[config.mk]
export PLATFORM = asap7
export DESIGN_NAME = pipe_stall_regs
export DESIGN_NICKNAME = d
export VERILOG_FILES = /design/src/rtl/pipe_stall_regs.sv
export SDC_FILE = /design/constraint.sdc
export NUM_CORES = 1
export LEC_CHECK = 0
export BUFFER_PORTS_ARGS = -buffer_cell BUFx3_ASAP7_75t_R
export CAP_MARGIN = 0
export CORE_UTILIZATION = 25
export CORNER = TC
export CTS_CLUSTER_DIAMETER = 15
export CTS_CLUSTER_SIZE = 16
export DETAILED_ROUTE_END_ITERATION = 8
export PLACE_DENSITY = 0.47
export SYNTH_ARGS = -nofsm -noshare
export SYNTH_HDL_FRONTEND = slang
export SYNTH_SLANG_ARGS = --single-unit
[constraint.sdc]
# times in ps, capacitances in fF
create_clock -name clk -period 420 [get_ports clk]
set_input_delay 105 -clock clk [delete_from_list [all_inputs] [get_ports clk]]
set_output_delay 105 -clock clk [all_outputs]
set_load 1 [all_outputs]
[src/rtl/pipe_stall_regs.sv]
`default_nettype none
// ============================================================================
// Module      : pipe_stall_regs
// Description : Front-end pipeline registers (PC, IF/ID, ID/EX, EX/MEM
//               hazard fields) with branch redirect, stall counter and
//               stall watchdog.
// Revision    : 1.0 - initial release
// ============================================================================
module pipe_stall_regs #(
    parameter int PC_W  = 16,
    parameter int IW    = 16,
    parameter int CW    = 8,
    parameter int CNT_W = 16
) (
    input  logic             clk,
    input  logic             rst,
    input  logic             PC_Hold,
    input  logic             IF_ID_Hold,
    input  logic             ID_EX_Flush,
    input  logic             Branch_Taken,
    input  logic [PC_W-1:0]  Branch_Target,
    input  logic [IW-1:0]    IF_Instr,
    input  logic [2:0]       ID_RD,
    input  logic             ID_RegWrite,
    input  logic [CW-1:0]    ID_Ctrl,
    output logic [PC_W-1:0]  PC,
    output logic [IW-1:0]    IF_ID_Instr,
    output logic [PC_W-1:0]  IF_ID_PC1,
    output logic [2:0]       ID_EX_RD,
    output logic             ID_EX_RegWrite,
    output logic [CW-1:0]    ID_EX_Ctrl,
    output logic [2:0]       EX_MEM_RD,
    output logic             EX_MEM_RegWrite,
    output logic [CNT_W-1:0] Stall_Count,
    output logic             Stall_Error
);

    localparam logic [1:0] c_RUN_MAX   = 2'd3;
    localparam logic [1:0] c_RUN_LIMIT = 2'd2;

    logic [PC_W-1:0] w_pc_inc;
    logic            w_stall;
    logic [1:0]      r_run;

    assign w_pc_inc = PC + {{(PC_W-1){1'b0}}, 1'b1};
    // A taken branch overrides any hold, so that edge is never a stall.
    assign w_stall  = IF_ID_Hold & ~Branch_Taken;

    always_ff @(posedge clk or posedge rst) begin
        if (rst) begin
            PC              <= '0;
            IF_ID_Instr     <= '0;
            IF_ID_PC1       <= '0;
            ID_EX_RD        <= '0;
            ID_EX_RegWrite  <= 1'b0;
            ID_EX_Ctrl      <= '0;
            EX_MEM_RD       <= '0;
            EX_MEM_RegWrite <= 1'b0;
            Stall_Count     <= '0;
            Stall_Error     <= 1'b0;
            r_run           <= '0;
        end else begin
            if (Branch_Taken) begin
                PC <= Branch_Target;
            end else if (!PC_Hold) begin
                PC <= w_pc_inc;
            end

            if (Branch_Taken) begin
                IF_ID_Instr <= '0;
                IF_ID_PC1   <= '0;
            end else if (!IF_ID_Hold) begin
                IF_ID_Instr <= IF_Instr;
                IF_ID_PC1   <= w_pc_inc;
            end

            if (Branch_Taken || ID_EX_Flush) begin
                ID_EX_RD       <= '0;
                ID_EX_RegWrite <= 1'b0;
                ID_EX_Ctrl     <= '0;
            end else begin
                ID_EX_RD       <= ID_RD;
                ID_EX_RegWrite <= ID_RegWrite;
                ID_EX_Ctrl     <= ID_Ctrl;
            end

            EX_MEM_RD       <= ID_EX_RD;
            EX_MEM_RegWrite <= ID_EX_RegWrite;

            if (w_stall) begin
                if (Stall_Count != '1) begin
                    Stall_Count <= Stall_Count + {{(CNT_W-1){1'b0}}, 1'b1};
                end
                if (r_run != c_RUN_MAX) begin
                    r_run <= r_run + 2'd1;
                end
                // A legitimate RAW stall never exceeds two consecutive cycles.
                if (r_run == c_RUN_LIMIT) begin
                    Stall_Error <= 1'b1;
                end
            end else begin
                r_run <= '0;
            end
        end
    end

endmodule
`default_nettype wire

==> results.toml, run 1 <==
[clock_tree]
clk_pin_slew_worst_paths_ps = 28
cts-hold-fix-buffers = 0
numCtsBuffers = 9
tritoncts = "done"
cts_sinks = 83
ctsRootBufferMaster = "BUFx4_ASAP7_75t_R"
post-cts-setup-buffer-count = 0
worst_skew_pair.late_latency_ps = 66
post_cts_resized = 0
clock_tree.htree_level_count = 3
clk_path_buf_depth = 2

[detailed_routing]
detailroute.via_count = 4521
m2Wirelength_um = 630
m3_wirelength_from_detailed_routing_um = 704
dr_wl_m4_um = 114
drc = 0
wirelength_um = 1500
routed_wire_length_per_instance_um = 1.96
dr.first_iter.drc_count = 78
detailedRoute.firstPassIterationCount = 4
maxUsedRoutingLayer = "M5"
antenna_left = 0
vias_per_cell = 5.89

[layout]
antenna_cell_count = 0
layout.area.seq_sq_um = 31.5
finalNetCount = 697
final_layout_size_suffix_gt1_frac = 0.394
multiInputGateArea_sq_um = 25.2
fill_cells = 1245
layout.cell_area.non_filler_sq_um = 81.5
area.growth.synth_to_final_pct = 30.6

[worst_setup_path]
path_depth = 2
critical_path.endpoint_type = "output pin"
timing.critical_path.max_delay_family = "flip-flops"
crit_path_end = "PC[5]"
crit_path_start = "PC[5]"
criticalPathCategory = "reg2out"
critical_path.reg2reg.startpoint = "PC[0]"
rrSetupSlack_ps = 94
worst-endpoint-arrival_ps = 238
cp_cell_sequence = "INVx1 > BUFx3"
worst_path_max_delay_cell = "DFFASRHQNx1_ASAP7_75t_R"
worst-path-buf-inv = 2
critical_path.max_fanout = 14
reg2reg_to = "PC[12]"
crit_required_ps = 315
cp_slowest_stage_delay_ps = 111
rr_worst_depth = 4
worstSetupStartpointType = "register"

[synthesis]
synth_area_per_cell_sq_um = 0.142
asyncSetResetFlopFracSynth = 1.00
ys_dominant_reg_cell = "DFFASRHQNx1_ASAP7_75t_R"
synthCells = 440
yosys.area.top_type_share = 0.504
ys_seq_elements = 83
yosysUniqueCellTypes = 30
mappedNetlistArea_sq_um = 62.4
post_synth_main_area_contributors = "DFFASRHQNx1_ASAP7_75t_R, AND2x2_ASAP7_75t_R, INVx1_ASAP7_75t_R"
synth_sequential_area_ratio = 0.504
yosys.cell_count.top_type = "INVx1_ASAP7_75t_R"
synthTopCellsByCount = "INVx1_ASAP7_75t_R, DFFASRHQNx1_ASAP7_75t_R, AND2x2_ASAP7_75t_R"
synth.largest_area_cell = "DFFASRHQNx1_ASAP7_75t_R"
yosys_warnings = 1

[placement]
io_buffers = 130
hpwlAfterDp_um = 1100
finalWeightedCongestion = 0.527
placed_cell_area_sq_um = 79.8

[timing]
totalNegativeSetupSlack_ps = 0
hold-worst-slack_ps = 49.3
worst-slew-pin-transition_ps = 119
timing.final.hold_violations = 0
min_period_ps = 343
grt_setup_unrepaired = "no"
post-route-period-util = 0.817
drv_slew = 0
setup_violations = 0
post_route_skew_ps = 4.69
clock.fmax_mhz = 2920
max_slew_margin = 0.629

[flow_run]
maximum_capacitance_violations = 0

[grt]
grt_pass1_wl_um = 2330
first_global_vias = 4443
overflow = 0
grt_start_max_net_pins = 40
gr-usage-all-layers = 0.0574

[floorplanning]
horizontal_die_dimension_um = 17.8
die_h_um = 17.8
fp_rows = 58
floorplan.core_area_sq_um = 247
io_pins = 131
die-area_sq_um = 317
floorplan.initialDensity = 0.253

[pwr]
ir_worst_vdd_mv = 1.46
p_leak_nw = 57.7
power_density_nw_per_um2 = 7070

[run_status]
status = "finished clean"

[min_path]
hold_path_class = "reg2reg"
## how the worst min path moves through the flow
stage / from / endpoint / slack [ps] / cells after the start
detailed placement: ID_EX_RD[1] / EX_MEM_RD[1] / 50 / 1
global placement: ID_EX_RD[1] / EX_MEM_RD[1] / 51 / 1
floorplan: ID_EX_RD[0] / EX_MEM_RD[0] / 52 / 1
global route: Branch_Target[5] / PC[5] / 46 / 2
CTS: ID_EX_RD[1] / EX_MEM_RD[1] / 49 / 1
finish: ID_EX_RD[1] / EX_MEM_RD[1] / 49 / 1
## logic make-up (layout without fill, tap and decap cells)
| logic type | after synthesis | count (layout) | share of synthesized area |
|---|---|---|---|
| buf+inv | 112 | 242 | 0.0909 |
| compound gates | 70 | 70 | 0.124 |
| flops | 83 | 83 | 0.504 |
| other cells | 1 | 83 | 0.000701 |
| simple gates | 153 | 153 | 0.226 |
| xor+xnor | 21 | 21 | 0.0540 |
## metrics by stage
step                      setup WS (ps)   util  power (mW)  cells
after detailed placement           99.7  0.323       0.435    752
after global placement              103  0.323       0.434    752
final                              77.0  0.330       0.576    768
after floorplan                    97.7      -       0.366    522
after global routing               65.4  0.330       0.600    768
after CTS                          73.6  0.330       0.582    768
## registers in the layout, indices dropped and copies added (netlist names)
register	cells
Stall_Count	16
PC	16
ID_EX_Ctrl	8
ID_EX_RD	3
ID_EX_RegWrite	1
EX_MEM_RegWrite	1
r_run	2
Stall_Error	1
EX_MEM_RD	3
IF_ID_Instr	16
IF_ID_PC1	16
## cell type report
cell class | instances | area share
clock buffer | 11 | 0.0156
clock inverter | 5 | 0.00537
inverter | 89 | 0.0481
multi-input combinational | 244 | 0.310
sequential | 83 | 0.386
tap | 116 | 0.0415
tie | 83 | 0.0445
timing repair buffer | 137 | 0.149
## cell usage in the layout, fill, tap and decap left out, drive strengths merged, types with 2 or more instances in the layout
cell type  Yosys  layout
AND2          61      61
AND3          10      10
AND4           3       3
AND5           3       3
AO21          30      30
AO221          3       3
AO31           3       3
AO32           4       4
AOI21          6       6
BUF           23     148
DFFASRHQN     83      83
INV           89      94
NAND2         15      15
NOR2          16      16
NOR3           3       3
OA21           6       6
OA211          8       8
OAI21          7       7
OR2            4       4
OR3           18      18
OR4           13      13
OR5            7       7
TIEHI          1      83
XNOR2         19      19
XOR2           2       2
## per-layer routing
layer	vias up	track usage
M1	1732	-
M4	74	0.0239
M7	-	0
M6	0	0
M5	0	0.0172
M2	2496	0.131
M3	219	0.110
## power breakdown
group          internal, mW  total (mW)  switching (mW)  leakage, nW
Clock                0.0606       0.148          0.0872         2.06
Combinational         0.102       0.179          0.0768         41.9
Sequential            0.212       0.249          0.0370         13.7
Power figures use the tool's default switching activity.
==> inputs of run 2 (changes only) <==
==> constraint.sdc (replaced) <==
# times in ps, capacitances in fF
create_clock -name clk -period 345 [get_ports clk]
set_input_delay 86.25 -clock clk [delete_from_list [all_inputs] [get_ports clk]]
set_output_delay 86.25 -clock clk [all_outputs]
set_load 1 [all_outputs]
==> results.toml, run 2 (synthesis gave the netlist of run 1 again) <==
[layout]
postLayoutCoreUtil = 0.331
layout.cells.most_common = "BUFx3_ASAP7_75t_R"
area.growth.synth_to_final_pct = 30.8
layout_common_cells = "BUFx3_ASAP7_75t_R, INVx1_ASAP7_75t_R, DFFASRHQNx1_ASAP7_75t_R, TIEHIx1_ASAP7_75t_R, AND2x2_ASAP7_75t_R"
antenna_cell_count = 0
layout.area.seq_sq_um = 31.5
finish.cell_count_without_fillers = 771
fill_cells = 1240
final_layout_size_suffix_gt1_frac = 0.397
finalNetCount = 700
multiInputGateArea_sq_um = 25.2

[detailed_routing]
vias_per_cell = 6.04
routed_wire_length_per_instance_um = 1.95
wirelength_um = 1500
antenna_left = 0
dr_wl_m4_um = 120
m2Wirelength_um = 604
m3_wirelength_from_detailed_routing_um = 719
detailedRoute.firstPassIterationCount = 4
drc = 0
dr.first_iter.drc_count = 64
detailroute.via_count = 4653

[min_path]
hold_path_class = "in2reg"

[worst_setup_path]
worst_path_max_delay_cell = "DFFASRHQNx1_ASAP7_75t_R"
cp_cell_sequence = "OR5x1 > OR4x1 > OR4x1 > OA211x2"
critical_path.max_fanout = 8
critical_path.endpoint_type = "register"
worstSetupStartpointType = "register"
crit_required_ps = 407
critPathMostFrequentCell = "OR4x1_ASAP7_75t_R"
criticalPathCategory = "reg2reg"
worst-endpoint-arrival_ps = 378
cp_slowest_stage_delay_ps = 81

[timing]
post_route_skew_ps = 4.30
clock.fmax_mhz = 3160
drv_slew = 0
setup_violations = 0
hold-worst-slack_ps = 34.2
worst-slew-pin-transition_ps = 170
totalNegativeSetupSlack_ps = 0
grt_setup_unrepaired = "no"
max_slew_margin = 0.469
timing.final.hold_violations = 0
post-route-period-util = 0.916
min_period_ps = 316

[clock_tree]
post-cts-setup-buffer-count = 0
ctsRootBufferMaster = "BUFx4_ASAP7_75t_R"
cts_sinks = 83
worst_skew_pair.late_latency_ps = 66
tritoncts = "done"
clk_path_buf_depth = 2
clock_tree.htree_level_count = 3
numCtsBuffers = 9
clk_pin_slew_worst_paths_ps = 28
cts-hold-fix-buffers = 0
post_cts_resized = 0

[grt]
overflow = 0
grt_pass1_wl_um = 2310
gr-usage-all-layers = 0.0571
first_global_vias = 4370
grt_start_max_net_pins = 84

[floorplanning]
io_pins = 131
die_h_um = 17.8
horizontal_die_dimension_um = 17.8
fp_rows = 58
floorplan.core_area_sq_um = 247
die-area_sq_um = 317
floorplan.initialDensity = 0.253

[pwr]
ir_worst_vdd_mv = 2.00
p_leak_nw = 57.8
power_density_nw_per_um2 = 8530

[placement]
finalWeightedCongestion = 0.534
hpwlAfterDp_um = 1060
io_buffers = 130
number_of_placed_instances_with_taps_included = 755

[flow_run]
maximum_capacitance_violations = 0

[run_status]
status = "finished clean"
[run 2: cell types whose count changed in the layout (fill, tap and decap cells not counted), sizes merged]
cell  before  now
BUF      148  151
[run 2: power breakdown]
group | switching, mW | internal (mW)
sequential | 0.0418 | 0.258
combinational | 0.0961 | 0.126
clock | 0.106 | 0.0692
total | 0.244 | 0.453
[run 2: stage by stage]
stage | setup WS, ps | area [sq um] | total power [mW]
floorplan | 41.5 | 66.0 | 0.446
global placement | 37.2 | 80.0 | 0.530
detailed placement | 33.3 | 80.0 | 0.531
CTS | 29.6 | 81.6 | 0.705
global route | 20.3 | 81.6 | 0.725
finish | 29.0 | 81.6 | 0.697
[run 2: worst max-delay path, delay by kind of cell (launching register included)]
family           cells  cell delay, ps
AND/OR/NAND/NOR      3             191
flip-flops           1              81
AO/OA/AOI/OAI        1              38
[run 2: per-layer routing]
layer	GRT usage	vias to the layer above	share of wire
M1	-	1738	-
M2	0.131	2582	0.40
M3	0.111	258	0.48
M4	0.0192	75	0.080
M5	0.0202	0	0.038
M6	0	0	0
M7	0	-	0
[run 2: cell type report]
cell class,instances,share of cell area
multi-input cells,244,0.309
tie cells,83,0.0445
flip-flops and latches,83,0.385
clock buffers,11,0.0146
repair buffers,140,0.151
inverters,89,0.0480
clock inverters,5,0.00536
well taps,116,0.0414
[run 2: path summary, 6_finish.rpt]
check,from,endpoint,slack [ps],cells past startpoint
setup / recovery,PC[1],PC[12],29,4
hold / removal,ID_Ctrl[7],ID_EX_Ctrl[7],34,2
setup reg to reg,PC[1],PC[12],29,4
hold reg to reg,ID_EX_RD[2],EX_MEM_RD[2],49,1
max in group asynchronous,rst,PC[3],238,3
min in group asynchronous,rst,ID_EX_Ctrl[0],51,3
==> inputs of run 3 (changes only) <==
==> constraint.sdc (replaced) <==
# times in ps, capacitances in fF
create_clock -name clk -period 300 [get_ports clk]
set_input_delay 75 -clock clk [delete_from_list [all_inputs] [get_ports clk]]
set_output_delay 75 -clock clk [all_outputs]
set_load 1 [all_outputs]
==> results.toml, run 3 (synthesis gave the netlist of run 1 again) <==
[detailed_routing]
drc = 0
detailedRoute.firstPassIterationCount = 4
m3_wirelength_from_detailed_routing_um = 699
detailroute.via_count = 4688
dr_wl_m4_um = 113
antenna_left = 0
m2Wirelength_um = 622
vias_per_cell = 5.92
dr.first_iter.drc_count = 102
routed_wire_length_per_instance_um = 1.88
wirelength_um = 1490

[worst_setup_path]
critPathMostFrequentCell = "OR4x1_ASAP7_75t_R"
critical_path.endpoint_type = "register"
cp_cell_sequence = "OR5x1 > BUFx3 > OR4x1 > OR4x1 > AO31x2"
critical_path.max_fanout = 6
cp_slowest_stage_delay_ps = 68
critical_path.reg2reg.startpoint = "PC[1]"
criticalPathCategory = "reg2reg"
timing.critical_path.max_delay_family = "simple AND/OR/NAND/NOR gates"
worst_path_max_delay_cell = "DFFASRHQNx1_ASAP7_75t_R"
worst-endpoint-arrival_ps = 349
worstSetupStartpointType = "register"
crit_path_start = "PC[1]"
crit_required_ps = 363
worst-path-buf-inv = 1
rrSetupSlack_ps = 14

[min_path]
hold_path_class = "in2async"

[clock_tree]
clk_pin_slew_worst_paths_ps = 29
clk_path_buf_depth = 2
numCtsBuffers = 9
post-cts-setup-buffer-count = 1
cts_sinks = 83
clock_tree.htree_level_count = 3
post_cts_resized = 0
ctsRootBufferMaster = "BUFx4_ASAP7_75t_R"
worst_skew_pair.late_latency_ps = 66
tritoncts = "done"
cts-hold-fix-buffers = 0

[placement]
placed_cell_area_sq_um = 81.9
hpwlAfterDp_um = 1070
number_of_placed_instances_with_taps_included = 775
finalWeightedCongestion = 0.535
dp_worst_setup_slack_ps = 17.2
io_buffers = 130

[floorplanning]
horizontal_die_dimension_um = 17.8
die-area_sq_um = 317
io_pins = 131
floorplan.core_area_sq_um = 247
fp_rows = 58
die_h_um = 17.8
floorplan.initialDensity = 0.253

[timing]
post-route-period-util = 0.953
clock.fmax_mhz = 3500
worst-slew-pin-transition_ps = 107
totalNegativeSetupSlack_ps = 0
max_slew_margin = 0.666
min_period_ps = 286
final_critical_path_setup_slack_ps = 14.2
timing.final.hold_violations = 0
drv_slew = 0
post_route_skew_ps = 4.96
grt_setup_unrepaired = "no"
setup_violations = 0
hold-worst-slack_ps = 20.4

[pwr]
power_density_nw_per_um2 = 9930
ir_worst_vdd_mv = 2.53
p_leak_nw = 60.9
total_power_uw = 831

[layout]
layout.area.seq_sq_um = 31.5
antenna_cell_count = 0
finish.cell_count_without_fillers = 792
multiInputGateArea_sq_um = 25.2
layout.cell_area.non_filler_sq_um = 83.7
area.growth.synth_to_final_pct = 34.0
fill_cells = 1223
postLayoutCoreUtil = 0.339
final_layout_size_suffix_gt1_frac = 0.416
finalNetCount = 721
layout.cells.most_common = "BUFx3_ASAP7_75t_R"
layout_common_cells = "BUFx3_ASAP7_75t_R, INVx1_ASAP7_75t_R, DFFASRHQNx1_ASAP7_75t_R, TIEHIx1_ASAP7_75t_R, AND2x2_ASAP7_75t_R"

[flow_run]
maximum_capacitance_violations = 0

[grt]
overflow = 0
grt_start_max_net_pins = 57
gr-usage-all-layers = 0.0574
first_global_vias = 4525
grt_pass1_wl_um = 2340

[run_status]
status = "finished clean"
-- run 3: cell count changes in the layout (fill, tap and decap cells not counted) --
cell and change:
BUFx2_ASAP7_75t_R -1, BUFx6f_ASAP7_75t_R -2, INVx3_ASAP7_75t_R -2, BUFx3_ASAP7_75t_R +21, INVx5_ASAP7_75t_R +2, INVx4_ASAP7_75t_R +1, BUFx10_ASAP7_75t_R +2
-- run 3: final timing paths --
check,end,cells after the start
worst max-delay path,PC[15],5
worst min-delay path,ID_EX_Ctrl[0],2
worst max register to register,PC[15],5
worst min register to register,EX_MEM_RD[2],1
max in group asynchronous,IF_ID_Instr[11],3
min in group clk,PC[5],2
-- run 3: power by group --
group	switching, mW	internal (mW)
registers	0.0330	0.297
clock network	0.127	0.0795
logic	0.131	0.164
-- run 3: layer usage --
| layer | GRT usage | part of all wire |
|---|---|---|
| M7 | 0 | 0 |
| M6 | 0 | 0 |
| M5 | 0.0173 | 0.035 |
| M4 | 0.0217 | 0.076 |
| M3 | 0.112 | 0.47 |
| M2 | 0.131 | 0.42 |
-- run 3: layout make-up --
class                           count  area share
Clock buffer                       10      0.0134
Clock inverter                      6     0.00697
Inverter                           89      0.0469
Multi-Input combinational cell    244       0.302
Sequential cell                    83       0.376
Tap cell                          116      0.0404
Tie cell                           83      0.0434
Timing Repair Buffer              161       0.171
